File: config.mk
export PLATFORM = asap7
export DESIGN_NAME = mem_access_stage
export DESIGN_NICKNAME = d
export VERILOG_FILES = /design/src/rtl/mem_access_stage.sv
export SDC_FILE = /design/constraint.sdc
export NUM_CORES = 1
export LEC_CHECK = 0
export ABC_AREA = 0
export BUFFER_PORTS_ARGS = -buffer_cell BUFx4_ASAP7_75t_R
export CAP_MARGIN = 20
export CORE_UTILIZATION = 30
export CORNER = BC
export DETAILED_ROUTE_END_ITERATION = 7
export HOLD_SLACK_MARGIN = 2.0
export PLACE_DENSITY = 0.63
export SYNTH_ARGS = -nofsm -noshare
export SYNTH_HDL_FRONTEND = slang
export SYNTH_SLANG_ARGS = --single-unit
File: constraint.sdc
# times in ps, capacitances in fF
create_clock -name clk -period 230 [get_ports clk]
set_input_delay 46 -clock clk [delete_from_list [all_inputs] [get_ports clk]]
set_output_delay 46 -clock clk [all_outputs]
set_load 3 [all_outputs]
File: src/rtl/mem_access_stage.sv
// mem_access_stage
// Pipeline MEM stage. Consumes EX/MEM register outputs, turns each legal
// load/store into a req/ack transaction on the data-memory port, stalls
// upstream while a transaction is outstanding and registers the MEM/WB values.
// Non-memory instructions pass through with one cycle of latency.
//
// Ports:
//   clk, rst_n            clock (rising edge), asynchronous active-low reset
//   valid                 EX/MEM holds a live instruction
//   mem_read, mem_write   load / store controls
//   write_reg, write_back register-file write enable / write-back source select
//   ALU_output            effective address or ALU result
//   readData2             store data
//   rt_or_rd              destination register index
//   stall                 combinational hold request to EX/MEM and earlier
//   dmem_req/we/addr/wdata registered data-memory request
//   dmem_ack, dmem_rdata  memory completion strobe and load data
//   o_*                   registered MEM/WB pipeline values, o_exc = memory exception
module mem_access_stage #(
  parameter int DATA_W = 32,
  parameter int REG_W  = 5
) (
  input  logic              clk,
  input  logic              rst_n,
  input  logic              valid,
  input  logic              mem_read,
  input  logic              mem_write,
  input  logic              write_reg,
  input  logic              write_back,
  input  logic [DATA_W-1:0] ALU_output,
  input  logic [DATA_W-1:0] readData2,
  input  logic [REG_W-1:0]  rt_or_rd,
  output logic              stall,
  output logic              dmem_req,
  output logic              dmem_we,
  output logic [DATA_W-1:0] dmem_addr,
  output logic [DATA_W-1:0] dmem_wdata,
  input  logic              dmem_ack,
  input  logic [DATA_W-1:0] dmem_rdata,
  output logic              o_valid,
  output logic              o_write_reg,
  output logic              o_write_back,
  output logic [DATA_W-1:0] o_ALU_output,
  output logic [DATA_W-1:0] o_mem_data,
  output logic [REG_W-1:0]  o_rt_or_rd,
  output logic              o_exc
);

  typedef enum logic [0:0] {IDLE = 1'b0, WAIT = 1'b1} state_t;

  // An access is an exception when misaligned or when read and write are both set.
  function automatic logic access_exc(input logic rd, input logic wr, input logic [1:0] lsb);
    return (lsb != 2'b00) | (rd & wr);
  endfunction

  state_t state_r, state_s;

  logic              access_s, exc_s, stall_s;
  logic              req_s, we_s;
  logic [DATA_W-1:0] addr_s, wdata_s;

  // Instruction held while its transaction is outstanding
  logic              lat_read_r, lat_read_s;
  logic              lat_write_reg_r, lat_write_reg_s;
  logic              lat_write_back_r, lat_write_back_s;
  logic [DATA_W-1:0] lat_alu_r, lat_alu_s;
  logic [REG_W-1:0]  lat_rd_r, lat_rd_s;

  logic              ov_s, owr_s, owb_s, oexc_s;
  logic [DATA_W-1:0] oalu_s, omd_s;
  logic [REG_W-1:0]  ord_s;

  assign access_s = valid & (mem_read | mem_write);
  assign exc_s    = access_s & access_exc(mem_read, mem_write, ALU_output[1:0]);
  // Stall depends on the live state, but is forced low throughout reset.
  assign stall    = rst_n & stall_s;

  // State register
  always_ff @(posedge clk or negedge rst_n) begin
    if (!rst_n) begin
      state_r <= IDLE;
    end else begin
      state_r <= state_s;
    end
  end

  // Next-state, stall and next values for every registered output
  always_comb begin
    state_s          = state_r;
    stall_s          = 1'b0;
    req_s            = dmem_req;
    we_s             = dmem_we;
    addr_s           = dmem_addr;
    wdata_s          = dmem_wdata;
    lat_read_s       = lat_read_r;
    lat_write_reg_s  = lat_write_reg_r;
    lat_write_back_s = lat_write_back_r;
    lat_alu_s        = lat_alu_r;
    lat_rd_s         = lat_rd_r;
    ov_s             = 1'b0;
    owr_s            = 1'b0;
    oexc_s           = 1'b0;
    owb_s            = o_write_back;
    oalu_s           = o_ALU_output;
    omd_s            = o_mem_data;
    ord_s            = o_rt_or_rd;
    case (state_r)
      IDLE: begin
        if (access_s && !exc_s) begin
          // Launch the request; MEM/WB receives a bubble meanwhile.
          stall_s          = 1'b1;
          state_s          = WAIT;
          req_s            = 1'b1;
          we_s             = mem_write;
          addr_s           = ALU_output;
          wdata_s          = readData2;
          lat_read_s       = mem_read;
          lat_write_reg_s  = write_reg;
          lat_write_back_s = write_back;
          lat_alu_s        = ALU_output;
          lat_rd_s         = rt_or_rd;
        end else begin
          // Pass-through, bubble or exception; a stray ack here is ignored.
          ov_s   = valid;
          owr_s  = write_reg & valid & ~exc_s;
          oexc_s = exc_s;
          owb_s  = write_back;
          oalu_s = ALU_output;
          ord_s  = rt_or_rd;
        end
      end
      WAIT: begin
        stall_s = ~dmem_ack;
        if (dmem_ack) begin
          state_s = IDLE;
          req_s   = 1'b0;
          ov_s    = 1'b1;
          owr_s   = lat_write_reg_r;
          owb_s   = lat_write_back_r;
          oalu_s  = lat_alu_r;
          ord_s   = lat_rd_r;
          if (lat_read_r) begin
            omd_s = dmem_rdata;
          end else begin
            omd_s = o_mem_data;
          end
        end else begin
          state_s = WAIT;
          req_s   = 1'b1;
        end
      end
      default: begin
        state_s = IDLE;
        req_s   = 1'b0;
      end
    endcase
  end

  // Memory port, latched instruction and MEM/WB registers
  always_ff @(posedge clk or negedge rst_n) begin
    if (!rst_n) begin
      dmem_req         <= 1'b0;
      dmem_we          <= 1'b0;
      dmem_addr        <= '0;
      dmem_wdata       <= '0;
      lat_read_r       <= 1'b0;
      lat_write_reg_r  <= 1'b0;
      lat_write_back_r <= 1'b0;
      lat_alu_r        <= '0;
      lat_rd_r         <= '0;
      o_valid          <= 1'b0;
      o_write_reg      <= 1'b0;
      o_write_back     <= 1'b0;
      o_ALU_output     <= '0;
      o_mem_data       <= '0;
      o_rt_or_rd       <= '0;
      o_exc            <= 1'b0;
    end else begin
      dmem_req         <= req_s;
      dmem_we          <= we_s;
      dmem_addr        <= addr_s;
      dmem_wdata       <= wdata_s;
      lat_read_r       <= lat_read_s;
      lat_write_reg_r  <= lat_write_reg_s;
      lat_write_back_r <= lat_write_back_s;
      lat_alu_r        <= lat_alu_s;
      lat_rd_r         <= lat_rd_s;
      o_valid          <= ov_s;
      o_write_reg      <= owr_s;
      o_write_back     <= owb_s;
      o_ALU_output     <= oalu_s;
      o_mem_data       <= omd_s;
      o_rt_or_rd       <= ord_s;
      o_exc            <= oexc_s;
    end
  end

endmodule
### After elaboration in Yosys (flattened, before gate mapping)

Cells that the tools add are included.

| operators by class | value |
|---|---|
| add/sub/neg operators | 0 |
| multipliers | 0 |
| divide/modulo/power cells | 0 |
| $lt $le $gt $ge | 0 |
| eq/ne operators | 3 |
| shift operators | 0 |
| muxes and demuxes | 23 |
| bitwise gates (word level) | 11 |
| reduce and logical (&&, ||, !) cells | 6 |

Operators by type and width:

| cell | number |
|---|---|
| two-way mux 32 bit | 2 |
| one-hot mux 32 bit (2 select lines) | 1 |
| one-hot mux 1 bit (2 select lines) | 6 |
| two-way mux 1 bit | 11 |
| two-way mux 5 bit | 2 |
| one-hot mux 5 bit (2 select lines) | 1 |
| bitwise AND 1 bit | 6 |
| inequality test 2 bit (second input constant) | 3 |
| AND reduction 2 bit | 2 |
| inverter 1 bit | 3 |
| AND reduction 3 bit | 1 |
| OR 1 bit | 2 |
| nonzero test 2 bit | 1 |
| logical AND 1 bit | 1 |
| zero test 1 bit | 1 |

| storage, ports and cells | value |
|---|---|
| register bits after elaboration | 148 |
| latch bits | 0 |
| memory bits (writable) | 0 |
| ROM bits | 0 |
| bits of input ports | 109 |
| logic and storage cells | 59 |
| memories | 0 |

### Longest topological paths before layout

Gate-level depths: netlist of run 1.

| depth | value |
|---|---|
| depth in word-level cells | 8 |
| mapped depth | 6 |

### Worst setup path before layout of run 1

No wires, ideal clock.

| path | value |
|---|---|
| kind | register -> output |
| start point | register state_r |
| end point | output stall |
| data arrival time | 157.1 ps |
| path slack | 26.9 ps |
| stages on the path, launching flop included | 7 |
| buffers on the path | 2 |
| cells stage by stage | DFFASRHQNx1 AND2x2 AND3x4 BUFx3 AO21x1 BUFx3 AND2x2 |

| between the ends | value |
|---|---|
| cells in the longest elaborated chain, start to end | 3 |

RTL lines:

| what | line | source |
|---|---|---|
| start: declaration | 56 | `state_t state_r, state_s;` |
| start signal: assignment | 83 | `state_r <= state_s;` |
| inverter 1 bit (no line) | -- |  |
| one-hot mux 1 bit (2 select lines) * | 107 | `case (state_r)` |
| via stall_s | 58 | `logic access_s, exc_s, stall_s;` |
| bitwise AND 1 bit * | 76 | `assign stall = rst_n & stall_s;` |
| end: declaration | 33 | `output logic stall,` |

Mark *: on every way through the listed nets, which the timed path passes. The rest lies on a longest branch.

### Final worst setup path of run 1

| path | value |
|---|---|
| start point | register state_r |
| end point | output stall |

| between the ends | value |
|---|---|
| cells in the longest elaborated chain, start to end | 3 |

RTL lines:

| what | line |
|---|---|
| inverter 1 bit (no line) | -- |
| one-hot mux 1 bit (2 select lines) * | 107 |
| bitwise AND 1 bit * | 76 |

Every way passes the cells marked *; elsewhere a longest branch is shown, timed or not.

==> out/metrics.yaml, run 1 <==
global_route:
  grt.total_usage_pct: 7.54
  grt.overflow.total: 0
  grt_max_degree: 89
  grt_first_pass_wirelength_um: 4040
  grt_pass1_vias: 7606
sta:
  tns_ps: -16.4
  finalCriticalPeriod_ps: 246
  tightest_slew_ps: 185
  finalMaxSlewViolations: 0
  final-hold-violation-count: 0
  relSlewSlack_pct: 42.3
  rsz0062_at_grt: "true"
  timing.final.ws_setup_ps: -16.4
  fmax_ghz: 4.06
  hold_slack_ps: 5.63
  setup_viol_count_final: 1
  finalCritPeriodShare_pct: 107
  skew_ps: 3.45
yosys:
  synth_cells: 755
  yosysWarnings: 1
  synth_area_per_cell_um2: 0.138
  ys_ff_latch: 148
  syn-cell-area_um2: 105
  synth.distinct_cells: 23
  yosysSeqAreaShare_pct: 53.7
placement:
  place_congestion: 0.551
  dp_cells: 1252
  numPortBuffers: 248
  dp_hpwl_um: 1840
cts:
  cts_htree_levels: 4
  clk_pin_slew_worst_paths_ps: 13
  clk_latency_ps: 63
  cts-root-buf: "BUFx4"
  cts_tree: "done"
  cts_buffer_depth: 2
  clkSinkCount: 148
  cts_buffers: 17
setup_path:
  cp_max_fo: 4
  reg2reg_from: "state_r$_DFF_PN0_"
  critPathKind: "flop to primary output"
  cpMostUsedCell: "AND2x2"
  reg2reg_depth: 5
  startpoint_type: "flop"
  crit_slowest_cell: "DFFASRHQNx1"
  worst-path-buf-inv: 1
  critical_path_arrival_ps: 200
  crit_required_ps: 184
  cp-end-kind: "primary output"
  critPathMaxStageDelay_ps: 50
  path_delay_family: "simple AND/OR/NAND/NOR gates"
  critical_path.cell_chain: "AND2x2 -> AND3x4 -> AO21x1 -> AND2x2 -> BUFx6f"
  r2r_setup_slack_ps: 24
  r2r-end: "o_mem_data[9]$_DFFE_PN0P_"
  critical_path_depth: 5
cells_and_area:
  instances_no_fill: 1325
  n_antenna_cell: 0
  final_nets: 1286
  synthToLayoutAreaGrowth_pct: 40.5
  fillers: 1729
  final_util_pct: 42.9
  drive_gt1_share_pct: 40.5
detailed_routing:
  wl_m4_um: 255
  num_vias: 8148
  wl_per_cell_um: 1.98
  drt_iter0_markers: 224
  viasPerCell: 6.15
  wl_m3_um: 1220
  drt-pass1-iter-count: 4
  drc: 0
  wl_m2_um: 1010
  drtAntennaViolNets: 0
  routed_wl_um: 2630
die:
  die_y_um: 20.7
  ios: 249
  core-area_um2: 342
  dieArea_um2: 427
  std_cell_rows: 68
  die_x_um: 20.7
  initial_core_util_pct: 30.6
status:
  status: "finished with violations"
  violations: "negative setup slack"
hold_path:
  hold_class: "input pin to asynchronous set/reset pin"
pwr:
  power_leakage_nw: 80.5
  ir_drop_mv: 7.71
  p_per_area_nw_per_um2: 24300
job:
  cap_violations: 0
-- per-stage QoR --
stage	area (um^2)	setup slack (ps)	power, mW
5_1_grt	147	-25.3	3.68
2_1_floorplan	111	26.9	2.01
3_3_place_gp	138	19.8	2.54
3_5_place_dp	138	19.3	2.55
6_report	147	-16.4	3.56
4_1_cts	147	-19.8	3.59
-- logic make-up after synthesis --
| logic type | after synthesis | synth area share [%] |
|---|---|---|
| xor+xnor | 2 | 0.321 |
| simple gates | 257 | 21.7 |
| compound gates | 149 | 14.1 |
| other cells | 1 | 0.0419 |
| fa+ha+maj | 1 | 0.126 |
| flops | 148 | 53.7 |
| buf+inv | 197 | 10.1 |
-- per-layer routing --
layer,up-vias,share of wire (%),global-route usage (%)
M2,4402,38,16.5
M3,505,46,14.4
M1,3077,-,-
M7,-,0,0
M4,164,9.7,3.47
M6,0,0,0
M5,0,5.6,2.84
-- cells in the final DEF (no fill, tap or decap), types with 35 or more instances in the layout --
cell type	n
TIEHIx1	148
BUFx2	40
BUFx4	248
AND3x1	70
AND2x2	68
AO21x1	75
OA211x2	36
OR3x1	35
NAND2x1	69
INVx1	145
DFFASRHQNx1	148
-- repair_timing --
item	in CTS	in global routing
hold buffers	39	0
endpoints found under the setup margin	1	1
endpoints found under the hold margin	39	0
setup buffers	3	0
gates resized for setup	3	0
pin swaps	3	0
-- report_power, final --
part           total (mW)  switching, mW  internal (mW)
Combinational        1.27          0.583          0.684
Clock                1.02          0.391          0.631
Sequential           1.27          0.129           1.14
-- area by class of cell --
class | instances | area, um^2 | share of cell area, %
Clock buffer | 26 | 5.13 | 3.50
Clock inverter | 5 | 0.394 | 0.268
Inverter | 146 | 6.40 | 4.36
Multi-Input combinational cell | 409 | 37.9 | 25.8
Sequential cell | 148 | 56.1 | 38.2
Tap cell | 136 | 3.97 | 2.70
Tie cell | 148 | 6.47 | 4.41
Timing Repair Buffer | 307 | 30.5 | 20.8
-- synthesized netlist by cell type --
master,count,area [um^2]
AO21x1,75,6.56
OR3x1,36,3.15
XOR2x2,1,0.160
AO32x1,2,0.233
NAND2x1,69,6.04
DFFASRHQNx1,148,56.1
AND3x4,1,0.204
OR2x2,1,0.0875
OA21x2,33,3.37
OA211x2,36,4.20
AND2x2,68,5.95
TIEHIx1,1,0.0437
AND3x1,70,6.12
BUFx6f,3,0.437
BUFx2,35,2.55
XNOR2x1,1,0.175
MAJx2,1,0.131
OR4x1,1,0.102
BUFx3,13,1.14
AOI21x1,3,0.350
INVx1,146,6.39
OR5x1,2,0.233
NOR2x1,9,0.787
-- worst max path at each step --
stage / start / end / slack, ps
3_3_place_gp: mem_write / stall / 20
2_1_floorplan: state_r$_DFF_PN0_ / stall / 27
6_report: state_r$_DFF_PN0_ / stall / -16
3_5_place_dp: mem_write / stall / 19
5_1_grt: state_r$_DFF_PN0_ / stall / -25
4_1_cts: state_r$_DFF_PN0_ / stall / -20
Power figures use the tool's default switching activity.
==> run 2: changes to the inputs <==
==> constraint.sdc (replaced) <==
# times in ps, capacitances in fF
create_clock -name clk -period 230 [get_ports clk]
set_input_delay 11.5 -clock clk [delete_from_list [all_inputs] [get_ports clk]]
set_output_delay 11.5 -clock clk [all_outputs]
set_load 3 [all_outputs]
==> run 2 against run 1 <==
The run still ends with negative setup slack unresolved; utilization up 7.0 points; critical path depth increased by 2; combinational power increased by 16%; non-clock buffer count rose by 327; global-route usage rose by 0.87 points; first-iteration DRC count grew 0.89%; hold slack got worse by 0.99 ps; maximum frequency decreased by 1.7%; register-to-register slack got worse by 44 ps; clock skew increased by 0.092 ps; clock-buffer cell count down 4; largest cell class unchanged.
==> out/metrics.yaml, run 2 (synthesis results as in run 1) <==
placement:
  place_congestion: 0.560  # +1.7%
  numPortBuffers: 248  # unchanged
  dp_hpwl_um: 1910  # +3.7%
pwr:
  power_leakage_nw: 96.6  # +20%
  p_clk_share_pct: 25.6  # -3.1 points
  netSwitchingPower_mw: 1.20  # +8.8%
  power_mw: 3.70  # +3.9%
  p_per_area_nw_per_um2: 21700  # -11%
  combPwrFrac_pct: 39.8  # +4.2 points
  swShare_pct: 32.4  # +1.4 points
  ir_drop_mv: 7.47  # -3.2%
  power_frac_seq_pct: 34.6  # -1.1 points
  p_int_mw: 2.50  # +1.7%
sta:
  rsz0062_at_grt: "true"
  fmax_ghz: 3.99  # -1.7%
  finalCriticalPeriod_ps: 251  # +4.30 ps
  relSlewSlack_pct: 38.5  # -3.8 points
  tns_ps: -237  # -220 ps
  skew_ps: 3.54  # +0.0923 ps
  finalCritPeriodShare_pct: 109  # +1.9 points
  finalMaxSlewViolations: 0  # unchanged
  timing.final.ws_setup_ps: -20.7  # -4.30 ps
  setup_viol_count_final: 17  # +16
  tightest_slew_ps: 197  # +12.3 ps
  final-hold-violation-count: 0  # unchanged
cells_and_area:
  drive_gt1_share_pct: 53.6  # +13 points
  n_antenna_cell: 0  # unchanged
  final_cell_mix: "BUFx2, BUFx4, DFFASRHQNx1, TIEHIx1, INVx1"
  layout_commonest_cell: "BUFx2"
  fillers: 1673  # -3.2%
  final_nets: 1614  # +26%
  synthToLayoutAreaGrowth_pct: 63.3
status:
  status: "finished with violations"
  violations: "negative setup slack"
cts:
  cts_buffers: 17  # unchanged
  cts-root-buf: "BUFx4"
  clk_latency_ps: 63  # about the same
  cts_buffer_depth: 2  # unchanged
  clk_pin_slew_worst_paths_ps: 15  # +2 ps
  cts_tree: "done"
  clkSinkCount: 148  # unchanged
  cts_htree_levels: 4  # unchanged
job:
  cap_violations: 0  # unchanged
setup_path:
  r2r-end: "o_mem_data[10]$_DFFE_PN0P_"
  crit_start: "state_r$_DFF_PN0_"
  r2r_setup_slack_ps: -21  # -44 ps
  cp_max_fo: 64  # +60
  cp-end-kind: "flop"
  critical_path_arrival_ps: 299  # +98 ps
  critPathKind: "flop to flop"
  startpoint_type: "flop"
  reg2reg_depth: 7  # +2
  crit_required_ps: 278  # +94 ps
  reg2reg_from: "state_r$_DFF_PN0_"
detailed_routing:
  wl_per_cell_um: 1.85  # -6.5%
  num_vias: 9917  # +22%
  drtAntennaViolNets: 0  # unchanged
  viasPerCell: 6.00  # -2.5%
  wl_m2_um: 1080  # +7.5%
  drt_iter0_markers: 226  # +0.89%
  wl_m3_um: 1510  # +24%
  drt-pass1-iter-count: 5  # +1
  wl_m4_um: 299  # +17%
  routed_wl_um: 3070  # +17%
  drc: 0  # unchanged
die:
  std_cell_rows: 68  # unchanged
  dieArea_um2: 427  # unchanged
  core-area_um2: 342  # unchanged
  initial_core_util_pct: 30.6  # unchanged
  die_y_um: 20.7  # unchanged
  die_x_um: 20.7  # unchanged
  ios: 249  # unchanged
global_route:
  grt_pass1_vias: 8901  # +17%
  grt.overflow.total: 0  # unchanged
  grt.total_usage_pct: 8.41  # +0.87 points
  grt_max_degree: 65  # -27%
  grt_first_pass_wirelength_um: 4560  # +13%
hold_path:
  hold_depth: 5
  hold_class: "input pin to flop"
  min-delay-start: "ALU_output[11]"
  min_to: "o_ALU_output[11]$_DFFE_PN0P_"
-- run 2: cell types whose count changed in the layout (fill, tap and decap cells not counted), sizes merged --
cell / delta
BUF: +323
INV: +5
AND3: +1
-- run 2: metrics by stage --
step,hold WS (ps),util (%),worst slack (ps),cell area (um^2),cells
global placement,20.9,40.4,38.8,138,1255
global route,2.06,49.9,-19.0,171,1654
floorplan,-5.40,-,61.4,111,902
detailed placement,21.3,40.4,35.9,138,1255
finish,4.64,49.9,-20.7,171,1654
CTS,-24.5,47.6,2.05,163,1551
-- run 2: worst max path at each step --
stage                                       endpoint  cells past startpoint  slack, ps
final                     o_mem_data[10]$_DFFE_PN0P_                      7        -21
after global routing      o_mem_data[10]$_DFFE_PN0P_                      7        -19
after CTS                                      stall                      6          2
after detailed placement  o_mem_data[15]$_DFFE_PN0P_                      5         36
after global placement    o_mem_data[12]$_DFFE_PN0P_                      5         39
after floorplan                                stall                      6         61
-- run 2: power by group through the flow --
| stage | Combinational [mW] | Clock [mW] | Sequential (mW) |
|---|---|---|---|
| after floorplan | 0.734 | 0 | 1.28 |
| after global placement | 1.25 | 0 | 1.29 |
| after detailed placement | 1.26 | 0 | 1.29 |
| after CTS | 1.43 | 0.962 | 1.28 |
| after global routing | 1.53 | 0.992 | 1.29 |
| final | 1.47 | 0.949 | 1.28 |
-- run 2: cell type report --
type | count | area, um^2 | area share, %
inverter | 146 | 6.39 | 3.74
sequential | 148 | 56.1 | 32.9
multi-input combinational | 410 | 38.2 | 22.4
clock inverter | 10 | 0.860 | 0.504
timing repair buffer | 634 | 54.5 | 32.0
clock buffer | 22 | 4.20 | 2.46
tap | 136 | 3.97 | 2.32
tie | 148 | 6.47 | 3.79
-- run 2: worst max-delay path: stages, from the launching register on --
cell and delay, ps:
DFFASRHQNx1 49, BUFx6f 18, BUFx4f 17, OR3x2 29
BUFx12f 18, NAND2x1 25, OA21x2 19, BUFx2 13
-- run 2: repair_timing --
action | in CTS | in global routing
setup buffers | 3 | 2
gates resized for setup | 3 | 8
endpoints found under the hold margin | 231 | 78
endpoints found under the setup margin | 1 | 23
cloned | 1 | 0
hold buffers | 260 | 101
pin swaps | 2 | 1
-- run 2: per-layer routing --
layer  GRT usage (%)  vias to the layer above  share of wire (%)
M3              16.5                      665                 49
M5              3.37                        4                5.8
M1                 -                     3735                  -
M6                 0                        0                  0
M2              18.4                     5323                 35
M7                 0                        -                  0
M4              3.17                      190                9.8
==> run 3: changes to the inputs <==
==> constraint.sdc (replaced) <==
# times in ps, capacitances in fF
create_clock -name clk -period 290 [get_ports clk]
set_input_delay 14.5 -clock clk [delete_from_list [all_inputs] [get_ports clk]]
set_output_delay 14.5 -clock clk [all_outputs]
set_load 3 [all_outputs]
==> run 3 against run 2 <==
The run now ends clean; hold slack gained 1.1 ps; clock skew rose by 0.68 ps; register-to-register slack better by 78 ps; worst setup slack gained 35 ps; cell count shrank 3.9%; global-route usage barely moved; via count fell by 3.7%; final area down 2.9%; combinational power fell by 22%; largest cell class unchanged.
==> out/metrics.yaml, run 3 (synthesis results as in run 1) <==
status:
  status: "completed"
die:
  core-area_um2: 342  # unchanged
  initial_core_util_pct: 30.6  # unchanged
  die_x_um: 20.7  # unchanged
  die_y_um: 20.7  # unchanged
  dieArea_um2: 427  # unchanged
  ios: 249  # unchanged
  std_cell_rows: 68  # unchanged
sta:
  finalCritPeriodShare_pct: 95.0
  fmax_ghz: 3.63
  setup_viol_count_final: 0  # -17
  tightest_slew_ps: 176  # -21.4 ps
  rsz0062_at_grt: "false"
  relSlewSlack_pct: 45.2  # +6.7 points
  skew_ps: 4.22  # +0.676 ps
  final-hold-violation-count: 0  # unchanged
  hold_slack_ps: 5.73  # +1.10 ps
  timing.final.ws_setup_ps: 14.6  # +35.3 ps
  finalCriticalPeriod_ps: 275
  finalMaxSlewViolations: 0  # unchanged
  tns_ps: 0  # +237 ps
cells_and_area:
  layout_commonest_cell: "BUFx2"
  final_cell_mix: "BUFx2, BUFx4, DFFASRHQNx1, TIEHIx1, INVx1"
  drive_gt1_share_pct: 51.2  # -2.4 points
  multi_input_area_um2: 37.9  # -0.76%
  n_antenna_cell: 0  # unchanged
  synthToLayoutAreaGrowth_pct: 58.7
  seq_area_um2: 56.1  # unchanged
  fillers: 1740  # +4.0%
  final_nets: 1549  # -4.0%
setup_path:
  critical_path_depth: 5  # -2
  cpMostUsedCell: "AND2x2"
  worst-path-buf-inv: 1  # -3
  critPathKind: "flop to primary output"
  critPathMaxStageDelay_ps: 52  # +3 ps
  critical_path.cell_chain: "AND2x2 -> AND3x4 -> AO21x1 -> AND2x2 -> BUFx4"
  critical_path_arrival_ps: 261  # -38 ps
  crit_required_ps: 276  # -3 ps
  crit_slowest_cell: "DFFASRHQNx1"
  startpoint_type: "flop"
  path_delay_family: "simple AND/OR/NAND/NOR gates"
  r2r_setup_slack_ps: 58  # +78 ps
  cp_max_fo: 56  # -13%
  reg2reg_depth: 6  # -1
  cp-end-kind: "primary output"
cts:
  clkSinkCount: 148  # unchanged
  cts_buffer_depth: 2  # unchanged
  cts-root-buf: "BUFx4"
  cts_htree_levels: 4  # unchanged
  clk_pin_slew_worst_paths_ps: 13  # -2 ps
  cts_tree: "done"
  clk_latency_ps: 64  # about the same
  cts_buffers: 17  # unchanged
hold_path:
  hold_class: "input pin to flop"
  hold_depth: 5  # unchanged
global_route:
  grt_first_pass_wirelength_um: 4530  # -0.81%
  grt.total_usage_pct: 8.37  # -0.044 points
  grt_pass1_vias: 8848  # -0.60%
  grt.overflow.total: 0  # unchanged
  grt_max_degree: 74  # +14%
pwr:
  power_mw: 2.97  # -20%
  p_per_area_nw_per_um2: 17900  # -17%
  power_leakage_nw: 92.0  # -4.8%
  ir_drop_mv: 5.75  # -23%
detailed_routing:
  drtAntennaViolNets: 0  # unchanged
  wl_per_cell_um: 1.88  # +1.2%
  drc: 0  # unchanged
  num_vias: 9553  # -3.7%
  drt-pass1-iter-count: 4  # -1
  routed_wl_um: 2980  # -2.8%
  viasPerCell: 6.01  # +0.27%
  wl_m2_um: 1090  # +0.37%
  drt_iter0_markers: 166  # -27%
  wl_m3_um: 1440  # -4.6%
  wl_m4_um: 265  # -11%
placement:
  place_congestion: 0.554  # -1.1%
  numPortBuffers: 248  # unchanged
  dp_slack_ps: 76.1  # +40.3 ps
  dp_hpwl_um: 1910  # -0.35%
job:
  cap_violations: 0  # unchanged
run 3: cell type report:
class | count | share of cell area, %
tie | 148 | 3.90
sequential | 148 | 33.8
clock inverter | 4 | 0.211
timing repair buffer | 570 | 29.8
inverter | 146 | 3.85
tap | 136 | 2.39
clock buffer | 28 | 3.15
multi-input combinational | 409 | 22.8
run 3: metrics by stage:
step | std cells | area, um^2 | util (%)
after global placement | 1252 | 138 | 40.3
after CTS | 1543 | 162 | 47.4
after global routing | 1589 | 166 | 48.5
after detailed placement | 1252 | 138 | 40.3
after floorplan | 902 | 111 | -
final | 1589 | 166 | 48.5
run 3: path summary, 6_finish.rpt:
kind	from	endpoint
min	ALU_output[18]	lat_alu_r[18]$_DFFE_PN0P_
max reg2reg	state_r$_DFF_PN0_	lat_alu_r[13]$_DFFE_PN0P_
min in group asynchronous	rst_n	o_ALU_output[5]$_DFFE_PN0P_
max	state_r$_DFF_PN0_	stall
min reg2reg	o_ALU_output[29]$_DFFE_PN0P_	o_ALU_output[29]$_DFFE_PN0P_
max in group asynchronous	rst_n	o_mem_data[12]$_DFFE_PN0P_
run 3: layer usage:
metal / share of wire, % / track usage [%] / vias to the layer above
M7: 0 / 0 / -
M6: 0 / 0 / 0
M5: 6.3 / 3.81 / 2
M4: 8.9 / 2.73 / 186
M3: 48 / 16.5 / 646
M2: 36 / 18.2 / 5115
M1: - / - / 3604
run 3: where the power goes:
group	internal [mW]	switching (mW)	total [mW]
clock	0.500	0.311	0.812
combinational	0.645	0.506	1.15
sequential	0.906	0.106	1.01
run 3: worst min-delay path, delay by kind of cell:
| kind | cells | cell delay, ps |
|---|---|---|
| and+or+nand+nor | 1 | 14 |
| AOI/OAI and AO/OA | 1 | 12 |
| buffers and inverters | 3 | 41 |
run 3: what timing repair did:
action                                  in CTS  in global routing
hold buffers                               259                 45
gates resized for setup                      0                  0
endpoints found under the setup margin       0                  1
endpoints found under the hold margin      192                 39
setup buffers                                0                  0
